File: config.mk
export PLATFORM = asap7
export DESIGN_NAME = decode_stage
export DESIGN_NICKNAME = d
export VERILOG_FILES = /design/src/rtl/decode_stage.sv
export SDC_FILE = /design/constraint.sdc
export NUM_CORES = 1
export LEC_CHECK = 0
export ABC_AREA = 1
export ABC_CLOCK_PERIOD_IN_PS = 760
export BUFFER_PORTS_ARGS = -buffer_cell BUFx2_ASAP7_75t_R
export CAP_MARGIN = 40
export CORE_MARGIN = 1
export CORE_UTILIZATION = 57
export CORNER = WC
export DETAILED_ROUTE_END_ITERATION = 12
export GPL_TIMING_DRIVEN = 1
export PLACE_DENSITY = 0.82
export RECOVER_POWER = 100
export SLEW_MARGIN = 20
export SYNTH_ARGS = -nofsm -noshare
export SYNTH_HDL_FRONTEND = slang
export SYNTH_SLANG_ARGS = --single-unit
File: constraint.sdc
# times in ps, capacitances in fF
create_clock -name i_clk -period 760 [get_ports i_clk]
set_input_delay 152 -clock i_clk [delete_from_list [all_inputs] [get_ports i_clk]]
set_output_delay 152 -clock i_clk [all_outputs]
set_load 1 [all_outputs]
File: src/rtl/decode_stage.sv
// ---------------------------------------------------------------------------
// decode_stage
//
// RV32I instruction decode stage. It sits directly upstream of the register
// file. Fetched instructions arrive over a valid/ready handshake. The stage
// decodes their fields into a one-deep output register for the execute stage,
// and drives the register-file read port in step with that register.
//
// A pending-write scoreboard holds one bit per architectural register.
// - A bit is set when an instruction that writes that register is accepted.
// - A bit is cleared when writeback reports the register.
// An incoming instruction whose source register is still pending stalls
// until writeback clears it.
//
// Ports
//   i_clk          clock, rising edge
//   i_rst_n        asynchronous reset, active low
//   i_instr_valid  upstream instruction valid
//   o_instr_ready  stage can accept an instruction this cycle
//   i_instr        instruction word
//   i_pc_in        instruction PC
//   o_rs1_add      register-file read address 1 (0 when rs1 unused)
//   o_rs2_add      register-file read address 2 (0 when rs2 unused)
//   o_rd_en        register-file read enable, aligned with o_dec_valid
//   o_dec_valid    decoded instruction valid
//   i_dec_ready    execute stage accepts the decoded instruction
//   o_dec_opcode   instr[6:0]
//   o_dec_funct3   instr[14:12]
//   o_dec_funct7   instr[31:25]
//   o_dec_rd       instr[11:7]
//   o_dec_wd_en    instruction writes a non-zero rd
//   o_dec_imm      sign-extended immediate (0 for R-type and illegal)
//   o_dec_pc       registered instruction PC
//   o_illegal      unsupported opcode
//   i_wb_en        a register is written back this cycle
//   i_wb_sel       register being written back
// ---------------------------------------------------------------------------
module decode_stage #(
  parameter int XLEN       = 32,
  parameter int REG_ADDR_W = 5
) (
  input  logic                  i_clk,
  input  logic                  i_rst_n,
  input  logic                  i_instr_valid,
  output logic                  o_instr_ready,
  input  logic [XLEN-1:0]       i_instr,
  input  logic [XLEN-1:0]       i_pc_in,
  output logic [REG_ADDR_W-1:0] o_rs1_add,
  output logic [REG_ADDR_W-1:0] o_rs2_add,
  output logic                  o_rd_en,
  output logic                  o_dec_valid,
  input  logic                  i_dec_ready,
  output logic [6:0]            o_dec_opcode,
  output logic [2:0]            o_dec_funct3,
  output logic [6:0]            o_dec_funct7,
  output logic [REG_ADDR_W-1:0] o_dec_rd,
  output logic                  o_dec_wd_en,
  output logic [XLEN-1:0]       o_dec_imm,
  output logic [XLEN-1:0]       o_dec_pc,
  output logic                  o_illegal,
  input  logic                  i_wb_en,
  input  logic [REG_ADDR_W-1:0] i_wb_sel
);

  localparam int NREGS = 1 << REG_ADDR_W;

  localparam logic [NREGS-1:0] X0_MASK = {{(NREGS-1){1'b1}}, 1'b0};

  localparam logic [6:0] OP_R      = 7'b0110011;
  localparam logic [6:0] OP_IMM    = 7'b0010011;
  localparam logic [6:0] OP_LOAD   = 7'b0000011;
  localparam logic [6:0] OP_STORE  = 7'b0100011;
  localparam logic [6:0] OP_BRANCH = 7'b1100011;
  localparam logic [6:0] OP_LUI    = 7'b0110111;
  localparam logic [6:0] OP_AUIPC  = 7'b0010111;
  localparam logic [6:0] OP_JAL    = 7'b1101111;
  localparam logic [6:0] OP_JALR   = 7'b1100111;

  logic [6:0]            w_opcode;
  logic [2:0]            w_funct3;
  logic [6:0]            w_funct7;
  logic [REG_ADDR_W-1:0] w_rs1;
  logic [REG_ADDR_W-1:0] w_rs2;
  logic [REG_ADDR_W-1:0] w_rd;
  logic [REG_ADDR_W-1:0] w_rs1Addr;
  logic [REG_ADDR_W-1:0] w_rs2Addr;

  logic                  w_supported;
  logic                  w_useRs1;
  logic                  w_useRs2;
  logic                  w_writesRd;
  logic                  w_wdEn;
  logic [31:0]           w_imm32;
  logic [XLEN-1:0]       w_imm;

  logic [NREGS-1:0]      w_clearMask;
  logic [NREGS-1:0]      w_setMask;
  logic [NREGS-1:0]      w_pendVisible;
  logic                  w_hazard;
  logic                  w_accept;

  logic [NREGS-1:0]      r_pending;
  logic                  r_decValid;
  logic                  r_rdEn;
  logic [REG_ADDR_W-1:0] r_rs1Add;
  logic [REG_ADDR_W-1:0] r_rs2Add;
  logic [6:0]            r_opcode;
  logic [2:0]            r_funct3;
  logic [6:0]            r_funct7;
  logic [REG_ADDR_W-1:0] r_rd;
  logic                  r_wdEn;
  logic [XLEN-1:0]       r_imm;
  logic [XLEN-1:0]       r_pc;
  logic                  r_illegal;

  assign w_opcode = i_instr[6:0];
  assign w_funct3 = i_instr[14:12];
  assign w_funct7 = i_instr[31:25];
  assign w_rd     = REG_ADDR_W'(i_instr[11:7]);
  assign w_rs1    = REG_ADDR_W'(i_instr[19:15]);
  assign w_rs2    = REG_ADDR_W'(i_instr[24:20]);

  // Classify the incoming opcode.
  // This yields which source registers it reads, whether it may write rd,
  // and which immediate format applies. Unsupported opcodes fall to the
  // default: they read nothing, write nothing and carry a zero immediate,
  // so they pass through the stage without touching the scoreboard.
  always_comb begin
    w_supported = 1'b1;
    w_useRs1    = 1'b0;
    w_useRs2    = 1'b0;
    w_writesRd  = 1'b1;
    w_imm32     = '0;
    case (w_opcode)
      OP_R: begin
        w_useRs1 = 1'b1;
        w_useRs2 = 1'b1;
      end
      OP_IMM, OP_LOAD, OP_JALR: begin
        w_useRs1 = 1'b1;
        w_imm32  = {{20{i_instr[31]}}, i_instr[31:20]};
      end
      OP_STORE: begin
        w_useRs1   = 1'b1;
        w_useRs2   = 1'b1;
        w_writesRd = 1'b0;
        w_imm32    = {{20{i_instr[31]}}, i_instr[31:25], i_instr[11:7]};
      end
      OP_BRANCH: begin
        w_useRs1   = 1'b1;
        w_useRs2   = 1'b1;
        w_writesRd = 1'b0;
        w_imm32    = {{19{i_instr[31]}}, i_instr[31], i_instr[7],
                      i_instr[30:25], i_instr[11:8], 1'b0};
      end
      OP_LUI, OP_AUIPC: begin
        w_imm32 = {i_instr[31:12], 12'b0};
      end
      OP_JAL: begin
        w_imm32 = {{11{i_instr[31]}}, i_instr[31], i_instr[19:12],
                   i_instr[20], i_instr[30:21], 1'b0};
      end
      default: begin
        w_supported = 1'b0;
        w_writesRd  = 1'b0;
      end
    endcase
  end

  assign w_wdEn    = w_writesRd && (w_rd != '0);
  assign w_imm     = {{(XLEN-31){w_imm32[31]}}, w_imm32[30:0]};
  assign w_rs1Addr = w_useRs1 ? w_rs1 : '0;
  assign w_rs2Addr = w_useRs2 ? w_rs2 : '0;

  // Build the one-hot writeback clear mask.
  // Writeback to x0 is meaningless, so it produces no mask at all.
  always_comb begin
    w_clearMask = '0;
    if (i_wb_en && (i_wb_sel != '0)) begin
      w_clearMask[i_wb_sel] = 1'b1;
    end
  end

  // The hazard check looks at the scoreboard as it will be after this
  // cycle's writeback. A register written back this cycle can therefore be
  // read immediately, because the register file writes through.
  assign w_pendVisible = r_pending & ~w_clearMask;
  assign w_hazard      = (w_useRs1 && w_pendVisible[w_rs1]) ||
                         (w_useRs2 && w_pendVisible[w_rs2]);

  assign o_instr_ready = (!r_decValid || i_dec_ready) && !w_hazard;
  assign w_accept      = i_instr_valid && o_instr_ready;

  // Build the one-hot set mask for the destination of an accepted writer.
  // w_wdEn already excludes x0.
  always_comb begin
    w_setMask = '0;
    if (w_accept && w_wdEn) begin
      w_setMask[w_rd] = 1'b1;
    end
  end

  // Pending-write scoreboard.
  // Clears are applied before sets, so a set and a clear of the same
  // register in one cycle leave the bit set; the newly accepted writer is
  // the younger one. Bit 0 is masked so x0 can never stall anything.
  always_ff @(posedge i_clk or negedge i_rst_n) begin
    if (!i_rst_n) begin
      r_pending <= '0;
    end else begin
      r_pending <= ((r_pending & ~w_clearMask) | w_setMask) & X0_MASK;
    end
  end

  // One-deep decode output register.
  // An accept loads every field and raises valid and the read enable
  // together, so the register-file addresses line up with o_dec_valid.
  // When the execute stage takes the entry and nothing new arrives, only
  // valid and the read enable drop. While execute back-pressures, the
  // whole register holds.
  always_ff @(posedge i_clk or negedge i_rst_n) begin
    if (!i_rst_n) begin
      r_decValid <= 1'b0;
      r_rdEn     <= 1'b0;
      r_rs1Add   <= '0;
      r_rs2Add   <= '0;
      r_opcode   <= '0;
      r_funct3   <= '0;
      r_funct7   <= '0;
      r_rd       <= '0;
      r_wdEn     <= 1'b0;
      r_imm      <= '0;
      r_pc       <= '0;
      r_illegal  <= 1'b0;
    end else if (w_accept) begin
      r_decValid <= 1'b1;
      r_rdEn     <= 1'b1;
      r_rs1Add   <= w_rs1Addr;
      r_rs2Add   <= w_rs2Addr;
      r_opcode   <= w_opcode;
      r_funct3   <= w_funct3;
      r_funct7   <= w_funct7;
      r_rd       <= w_rd;
      r_wdEn     <= w_wdEn;
      r_imm      <= w_imm;
      r_pc       <= i_pc_in;
      r_illegal  <= !w_supported;
    end else if (i_dec_ready) begin
      r_decValid <= 1'b0;
      r_rdEn     <= 1'b0;
    end
  end

  assign o_dec_valid  = r_decValid;
  assign o_rd_en      = r_rdEn;
  assign o_rs1_add    = r_rs1Add;
  assign o_rs2_add    = r_rs2Add;
  assign o_dec_opcode = r_opcode;
  assign o_dec_funct3 = r_funct3;
  assign o_dec_funct7 = r_funct7;
  assign o_dec_rd     = r_rd;
  assign o_dec_wd_en  = r_wdEn;
  assign o_dec_imm    = r_imm;
  assign o_dec_pc     = r_pc;
  assign o_illegal    = r_illegal;

endmodule

# Word-level counts from Yosys, hierarchy flattened

Cells that the tools add are included.

Register bits: 130
Bits of input ports: 74
Output and inout bits: 101
Logic and storage cells: 72

Magnitude comparators: 6
Eq/ne operators: 9
Multiplexer cells: 19
Bitwise operators: 3
Reduce and logical (&&, ||, !) cells: 23

Operators with widths:

| kind                                                                   | number |
|---|---|
| 32-bit case mux with 5 select lines                                    | 1 |
| 32-bit 2-to-1 mux                                                      | 2 |
| 32-bit bitwise AND                                                     | 1 |
| 32-bit NOT                                                             | 1 |
| 32-bit OR                                                              | 1 |
| 5-bit by 6-bit < comparator with 1-bit output (second input constant)  | 4 |
| 7-bit by 6-bit == test with 1-bit output (second input constant)       | 3 |
| 7-bit == test (second input constant)                                  | 3 |
| 7-bit by 5-bit == test with 1-bit output (second input constant)       | 2 |
| 1-bit binary-select mux with 5-bit select                              | 2 |
| 1-bit demux with 5-bit select                                          | 2 |
| 5-bit by 1-bit >= comparator with 1-bit output (second input constant) | 2 |
| 1-bit 2-to-1 mux                                                       | 10 |
| 5-bit 2-to-1 mux                                                       | 2 |
| 5-bit nonzero test                                                     | 2 |
| 1-bit logical AND                                                      | 9 |
| 9-bit OR reduction                                                     | 1 |
| 7-bit by 2-bit == test with 1-bit output (second input constant)       | 1 |
| 7-bit OR reduction                                                     | 1 |
| 3-bit OR reduction                                                     | 2 |
| 6-bit OR reduction                                                     | 1 |
| 1-bit zero test                                                        | 3 |
| 1-bit logical OR                                                       | 2 |
| 2-bit nonzero test                                                     | 1 |
| 2-bit OR reduction                                                     | 1 |

# Longest topological paths before layout

Gate-level depths: netlist (run 1).

Word-level depth: 17
Mapped depth: 17
Gate-level depth less buffers: 14

# Worst setup path before layout (run 1)

Ideal clock, no wire load.

Path type: input port to output port
Start: input i_wb_sel[4]
End: output o_instr_ready
Data arrival time: 541.4 ps
Required time: 608.0 ps
Slack: 66.6 ps
Stages: 13
Path buffers: 3
Cells stage by stage: BUFx4f INVx3 AND4x1 NAND2x1 NAND2x1 AOI21x1 NOR2x1 OAI21x1 NAND2x1 NAND3x1 NOR2x1 BUFx6f BUFx3

Word-level cells in the longest chain between the ends: 13
Elaborated cells on any way between the ends: 19
Classes of those cells: order compare (2); mux (7); bitwise (2); reduce/logical (8)

RTL lines:

| element                                                                                                                               | line     | source |
|---|---|---|
| start, declared                                                                                                                       | 62       | `input logic [REG_ADDR_W-1:0] i_wb_sel` |
| 5-bit by 6-bit < comparator with 1-bit output (implied by the code) or 5-bit by 1-bit >= comparator with 1-bit output (tied branches) | 180      | `w_clearMask[i_wb_sel] = 1'b1;` |
| 1-bit logical AND (implied by the code)                                                                                               | 180      |  |
| 1-bit 2-to-1 mux (implied by the code)                                                                                                | 180      |  |
| 1-bit demux with 5-bit select                                                                                                         | 180      |  |
| 32-bit 2-to-1 mux (*)                                                                                                                 | 179      | `if (i_wb_en && (i_wb_sel != '0)) begin` |
| 32-bit NOT (*)                                                                                                                        | 187      | `assign w_pendVisible = r_pending & ~w_clearMask;` |
| 32-bit bitwise AND (*)                                                                                                                | 187      |  |
| 1-bit binary-select mux with 5-bit select (on tied branches)                                                                          | 188, 189 |  |
| 1-bit 2-to-1 mux (on tied branches)                                                                                                   | 188, 189 |  |
| 1-bit logical AND (on tied branches)                                                                                                  | 188, 189 |  |
| 1-bit logical OR (*)                                                                                                                  | 188      | `assign w_hazard = (w_useRs1 && w_pendVisible[w_rs1]) \|\|` |
| 1-bit zero test (*)                                                                                                                   | 191      | `assign o_instr_ready = (!r_decValid \|\| i_dec_ready) && !w_hazard;` |
| 1-bit logical AND (*)                                                                                                                 | 191      |  |
| end, declared                                                                                                                         | 45       | `output logic o_instr_ready,` |

Every way passes the cells marked *; elsewhere a longest branch is shown, timed or not. The select of a mux whose other input is x is not followed.

# Worst setup path in the final report (run 1)

Start: input i_wb_sel[2]
End: output o_instr_ready

The elaborated chain is that of the path after synthesis.

==> impl_metrics.tcl, run 1 <==
set metrics [dict create \
    nets 1232 \
    wl_um 2760 \
    relSlewSlack -0.0280 \
    max_clock_freq_ghz 1.39 \
    cpLargestDelayFamily "simple AND/OR/NAND/NOR gates" \
    grt_pass1_vias 8376 \
    start_util 0.579 \
    vias 8946 \
    place_congestion 0.594 \
    die_w_um 16.8 \
    ys_seq_elements 130 \
    drive_gt1_frac 0.246 \
    setup_viol 0 \
    crit_path_start_kind "input pin" \
    cts_buffers 17 \
    synthArstFlopShare 1.00 \
    path_max_fanout 9 \
    first_pass_iters 4 \
    critPathKind "in2out" \
    rows 54 \
    gr-total-overflow 0 \
    cp.arrival_ps 570 \
    post_drt_wl_per_cell_um 2.16 \
    hold_viol_final 0 \
    yosys-top-cells-count "OAI21x1 (169), INVx1 (160), DFFASRHQNx1 (130), NAND3x1 (90), AOI21x1 (45)" \
    finalSetupTns_ps 0 \
    violations "slew limit" \
    drtIter0Drc 162 \
    max_stage_delay_ps 51 \
    dieHeight_um 16.8 \
    whs_ps 37.4 \
    boundaryPins 175 \
    port_buffers 174 \
    clock_skew_ps 9.37 \
    synth_ff_type "DFFASRHQNx1" \
    track_usage 0.121 \
    period_needed_ps 722 \
    drt.antenna.violating_nets 0 \
    drv_cap 0 \
    grt_max_degree 84 \
    clk_latency_ps 124 \
    r2r_cells 13 \
    reg2reg_to "o_dec_imm[19]" \
    drc 0 \
    synth_top_area_frac 0.396 \
    syn-mean-instance-area_um2 0.143 \
    worstReg2RegStart "r_pending[28]" \
    period_share 0.950 \
    htreeDepth 4 \
    syn-cell-area_um2 124 \
    rsz0062_at_grt "no" \
    critical_path_required_ps 608 \
    p_leak_nw 1400 \
    worst_pin_slew_ps 329 \
    cts_sinks 130 \
    cpMostUsedCell "NOR2x1" \
    hpwlAfterDp_um 2080 \
    diodes 0 \
    core-area_um2 215 \
    cts_tree "built" \
    cellPowerDensity_nw_per_um2 2950 \
    holdBufCountCts 0 \
    ys_seq_area_frac 0.396 \
    slew_viol_final 49 \
    root_buffer "BUFx4" \
    synth_cells 871 \
    path_clk_slew_ps 23 \
    yosysTopAreaCell "DFFASRHQNx1" \
    yosysMostFrequentCell "OAI21x1" \
    ir_worst_vdd_v 0.00125 \
    hp-class "in2async" \
    cts_setup_buffers 0 \
    yosys_warnings 1 \
    status "finished with violations" \
    synthToLayoutAreaGrowth_pct 18.5 \
    ys_top_cells_by_area "DFFASRHQNx1 (40%), OAI21x1 (16%), NAND3x1 (12%), INVx1 (5.6%), AOI21x1 (4.2%)" \
    ys_types 34 \
    regToRegSetupSlack_ps 152 \
    path_buf_inv 3 \
    grt_pass1_wl_um 4410 \
    ctsResizeCount 0 \
    die-area_um2 281 \
    crit_slowest_cell "BUFx2" \
    crit_path_end_kind "output port" \
    vias_per_cell 6.99 \
    clock_path_buffers 2 \
    crit_chain "BUFx2 > INVx3 > NAND3x1 > NOR2x1 > AOI21x1 > NOR2x1 > OAI21x1 > OAI21x1 > NOR2x1 > NOR2x1 > OAI21x1 > NOR2x1 > BUFx2" \
]
==> report_power, final <==
group          total [mW]  leakage [nW]  switching, mW  internal, mW
sequential          0.155           280         0.0135         0.141
clock               0.162          99.1         0.0722        0.0899
combinational       0.118          1020         0.0750        0.0418
total               0.435          1400          0.161         0.273
==> worst reg2reg max path, stage by stage, from the launching register on <==
cell,delay (ps)
DFFASRHQNx1,81
INVx1,19
OAI21x1,24
OAI21x1,23
AO21x1,40
AOI21x1,23
NOR2x1,28
NOR2x1,27
OAI21x1,22
NOR2x1,31
BUFx2,41
BUFx2,141
NAND3x1,50
OAI21x1,21
==> cell families after synthesis <==
kind of cell           Yosys count  synth area share
AOI/OAI and AO/OA              258             0.236
buffers and inverters          229             0.109
DFF                            130             0.396
other                            1          0.000352
and+or+nand+nor                253             0.258
==> cell type report <==
| type | count | area [µm²] |
|---|---|---|
| inverters | 169 | 7.58 |
| clock buffers | 21 | 3.89 |
| well taps | 108 | 3.15 |
| multi-input cells | 511 | 61.4 |
| repair buffers | 199 | 14.8 |
| clock inverters | 11 | 1.59 |
| fillers | 1148 | 67.5 |
| tie cells | 130 | 5.69 |
| flip-flops and latches | 130 | 49.3 |
==> worst max-delay path by stage <==
stage,to,start,cells past startpoint,slack [ps]
after global routing,o_instr_ready,i_wb_sel[3],13,21
after CTS,o_instr_ready,i_wb_sel[3],13,38
after detailed placement,o_dec_funct7[2],i_wb_sel[3],16,12
final,o_instr_ready,i_wb_sel[2],13,38
after global placement,o_dec_opcode[0],i_wb_sel[3],16,24
after floorplan,o_instr_ready,i_wb_sel[4],13,67
==> metrics by stage <==
stage	util	instance area (µm²)	power [mW]	instances	setup WS [ps]
after global routing	0.686	147	0.449	1279	21.0
after detailed placement	0.661	142	0.275	1245	12.0
after global placement	0.661	142	0.273	1245	24.4
final	0.686	147	0.435	1279	38.3
after CTS	0.687	148	0.436	1277	38.0
after floorplan	-	130	0.243	1000	66.6
==> metal layers <==
layer	vias to the layer above	routed length, µm	global-route usage
M3	642	1360	0.239
M4	100	350	0.0380
M7	-	0	0
M1	3262	-	-
M6	0	0	0
M2	4942	964	0.293
M5	0	85	0.0271
==> sequential cells by signal (all words and copies together) (netlist names) <==
name          cells
o_dec_opcode      7
o_dec_imm        32
o_dec_wd_en       1
o_dec_funct7      7
o_rs2_add         5
o_illegal         1
o_dec_rd          5
r_pending        31
o_dec_funct3      3
o_rd_en           1
o_dec_pc         32
o_rs1_add         5
==> cells in the final DEF, fill, tap and decap left out, types with 2 or more instances in the layout <==
cell         instances
BUFx2              194
OAI21x1            169
INVx1              160
DFFASRHQNx1        130
TIEHIx1            130
NAND3x1             90
AOI21x1             45
OR3x1               41
NOR2x1              40
AO21x1              28
NAND2x1             25
AND2x2              21
BUFx10              17
NAND3x2             14
AND3x1              10
INVx2                6
OA21x2               6
AND4x1               5
NOR2x2               4
INVx3                4
AO22x1               4
INVx6                4
INVx5                3
BUFx3                3
AOI22x1              2
BUFx8                2
BUFx5                2
(Power assumes the default switching activity.)
==> run 2: changes to the inputs <==
--- a/config.mk
+++ b/config.mk
@@ -5,16 +5,16 @@
 export SDC_FILE = /design/constraint.sdc
 export NUM_CORES = 1
 export LEC_CHECK = 0
-export ABC_AREA = 1
 export ABC_CLOCK_PERIOD_IN_PS = 760
 export BUFFER_PORTS_ARGS = -buffer_cell BUFx2_ASAP7_75t_R
 export CAP_MARGIN = 40
 export CORE_MARGIN = 1
-export CORE_UTILIZATION = 57
+export CORE_UTILIZATION = 56
 export CORNER = WC
 export DETAILED_ROUTE_END_ITERATION = 12
 export GPL_TIMING_DRIVEN = 1
-export PLACE_DENSITY = 0.82
+export HOLD_SLACK_MARGIN = 6.0
+export PLACE_DENSITY = 0.83
 export RECOVER_POWER = 100
 export SLEW_MARGIN = 20
 export SYNTH_ARGS = -nofsm -noshare
==> run 2 against run 1 <==
  * The flow still finishes with violations (slew limit)
  * Sequential share of layout area grew 3.5 points
  * Setup slack worse by 30 ps
  * Area after synthesis is 16% lower
  * Fmax down 4.0%
  * Register-to-register slack lost 49 ps
  * Critical path depth down 4
  * Critical path type unchanged
==> impl_metrics.tcl, run 2 <==
set metrics [dict create \
    drv_cap 0 \
    min_from "i_pc_in[22]" \
    wl_um 2590 \
    core-area_um2 183 \
    syn-cell-area_um2 104 \
    drive_gt1_frac 0.377 \
    worst_pin_slew_ps 456 \
    yosysTopAreaCell "DFFASRHQNx1" \
    clock_path_buffers 2 \
    synth_top_area_frac 0.475 \
    crit_slowest_cell "OR5x1" \
    gr-total-overflow 0 \
    hold_depth 2 \
    m2_usage 0.296 \
    r2r_cells 12 \
    use_m3 0.262 \
    synth_ff_type "DFFASRHQNx1" \
    switchingPower_mw 0.135 \
    drt.antenna.violating_nets 0 \
    start_util 0.568 \
    yosys.area_share.simple 0.184 \
    post_drt_wl_per_cell_um 2.11 \
    root_buffer "BUFx4" \
    hold_viol_final 0 \
    worstReg2RegStart "r_pending[21]" \
    reg2reg_to "o_dec_pc[12]" \
    ys_types 36 \
    place_congestion 0.610 \
    relSlewSlack -0.425 \
    p_leak_nw 1300 \
    critPathKind "in2out" \
    setup_viol 0 \
    grt_max_degree 70 \
    p_sw_frac 0.297 \
    path_buf_inv 3 \
    holdPathEnd "o_dec_pc[22]" \
    grt.m4_usage 0.0353 \
    final_cells 1229 \
    synth-compound-area-share 0.240 \
    synthArstFlopShare 1.00 \
    yosys-top-cells-count "INVx1 (148), DFFASRHQNx1 (130), AO21x1 (105), AND2x2 (65), OA21x2 (48)" \
    yosys_warnings 1 \
    final_common_cell "BUFx2" \
    regToRegSetupSlack_ps 103 \
    vias_per_cell 7.08 \
    design_area_um2 134 \
    critical_path_required_ps 608 \
    synthToLayoutAreaGrowth_pct 28.7 \
    yosysMostFrequentCell "INVx1" \
    power.total_mw 0.454 \
    port_buffers 174 \
    violations "slew limit" \
    cts_buffers 17 \
    drtIter0Drc 223 \
    synth_cells 762 \
    htreeDepth 4 \
    clkPwrFrac 0.359 \
    rows 50 \
    hp-class "in2reg" \
    grt_pass1_wl_um 4010 \
    cp.arrival_ps 600 \
    ir_worst_vdd_v 0.00141 \
    crit_chain "BUFx3 > BUFx6f > OR5x1 > AO32x1 > OA22x2 > OA211x2 > OR5x1 > NOR3x2 > BUFx3" \
    cts_tree "built" \
    cpLargestDelayFamily "simple AND/OR/NAND/NOR gates" \
    diodes 0 \
    hpwlAfterDp_um 1960 \
    path_max_fanout 6 \
    holdBufCountCts 0 \
    place_inst 1195 \
    die-area_um2 244 \
    synthAdderAreaFrac 0 \
    nets 1190 \
    ys_seq_area_frac 0.475 \
    syn-mean-instance-area_um2 0.136 \
    crit_path_start_kind "input pin" \
    placed_area_um2 128 \
    top_usage_layer "M2" \
    p_int_mw 0.318 \
    synth_comb_area_leader "compound AO/OA/AOI/OAI gates" \
    slew_viol_final 133 \
    vias 8698 \
    grt_pass1_vias 7798 \
    max_clock_freq_ghz 1.33 \
    ys_top_cells_by_area "DFFASRHQNx1 (47%), AO21x1 (8.8%), INVx1 (6.2%), AND2x2 (5.5%), OA21x2 (4.7%)" \
    drc 0 \
    max_stage_delay_ps 90 \
    cellPowerDensity_nw_per_um2 3400 \
    clock_skew_ps 8.95 \
    first_pass_iters 4 \
    boundaryPins 175 \
    crit_start "i_wb_sel[0]" \
    pwr-share-seq 0.360 \
    die_w_um 15.6 \
    period_needed_ps 752 \
    dieHeight_um 15.6 \
    final_cell_mix "BUFx2 (221), INVx1 (147), DFFASRHQNx1 (130), TIEHIx1 (130), AO21x1 (105)" \
    clk_latency_ps 125 \
    period_share 0.989 \
    synth-xor-area-share 0 \
    ys_seq_elements 130 \
    comb_power_share 0.281 \
    path_clk_slew_ps 22 \
    track_usage 0.129 \
    cts_sinks 130 \
    status "finished with violations" \
    crit_path_end_kind "output port" \
]
[run 2: timing repair]
| item | in CTS | in global routing |
|---|---|---|
| pin swaps | 7 | 12 |
| setup endpoints to repair | 1 | 1 |
| hold endpoints to repair | 0 | 0 |
| setup buffers | 1 | 1 |
| cloned | 0 | 0 |
| gates resized for setup | 5 | 5 |
[run 2: worst max path at each step]
stage | endpoint | slack, ps | cells after the start
6_report | o_instr_ready | 8 | 9
3_5_place_dp | o_dec_pc[12] | -27 | 12
5_1_grt | o_instr_ready | -0.02 | 10
4_1_cts | o_instr_ready | 4 | 11
3_3_place_gp | o_dec_pc[8] | -17 | 12
2_1_floorplan | o_illegal | 2 | 14
[run 2: layer usage]
metal | wire [µm] | part of all wire
M7 | 0 | 0
M6 | 0 | 0
M5 | 108 | 0.042
M4 | 406 | 0.16
M3 | 1260 | 0.49
M2 | 818 | 0.32
[run 2: power groups by stage]
stage / Combinational (mW) / Sequential, mW / Clock (mW)
finish: 0.128 / 0.164 / 0.163
global route: 0.134 / 0.165 / 0.169
CTS: 0.127 / 0.164 / 0.163
detailed placement: 0.126 / 0.166 / 0
global placement: 0.125 / 0.166 / 0
floorplan: 0.0819 / 0.165 / 0
[run 2: cells by family (layout without fill, tap and decap cells)]
| kind of cell | count (synthesis) | in the layout |
|---|---|---|
| and+or+nand+nor | 206 | 206 |
| AOI/OAI and AO/OA | 232 | 232 |
| DFF | 130 | 130 |
| buffers and inverters | 193 | 431 |
| other | 1 | 130 |
[run 2: final cells by class]
type	instances	area [µm²]
clock buffer	26	4.62
tap	100	2.92
inverter	149	6.58
clock inverter	6	0.510
multi-input combinational	438	44.3
tie	130	5.69
fill	962	49.4
timing repair buffer	250	19.8
sequential	130	49.3
[run 2: metrics by stage]
step                setup TNS (ps)  utilization  worst slack (ps)  hold WS, ps
CTS                              0        0.730              3.87         56.2
global route               -0.0228        0.730           -0.0228         51.1
finish                           0        0.730              8.04         58.0
detailed placement           -1718        0.700             -27.0         82.9
floorplan                        0            -              1.91         79.0
global placement              -875        0.700             -17.2         82.6
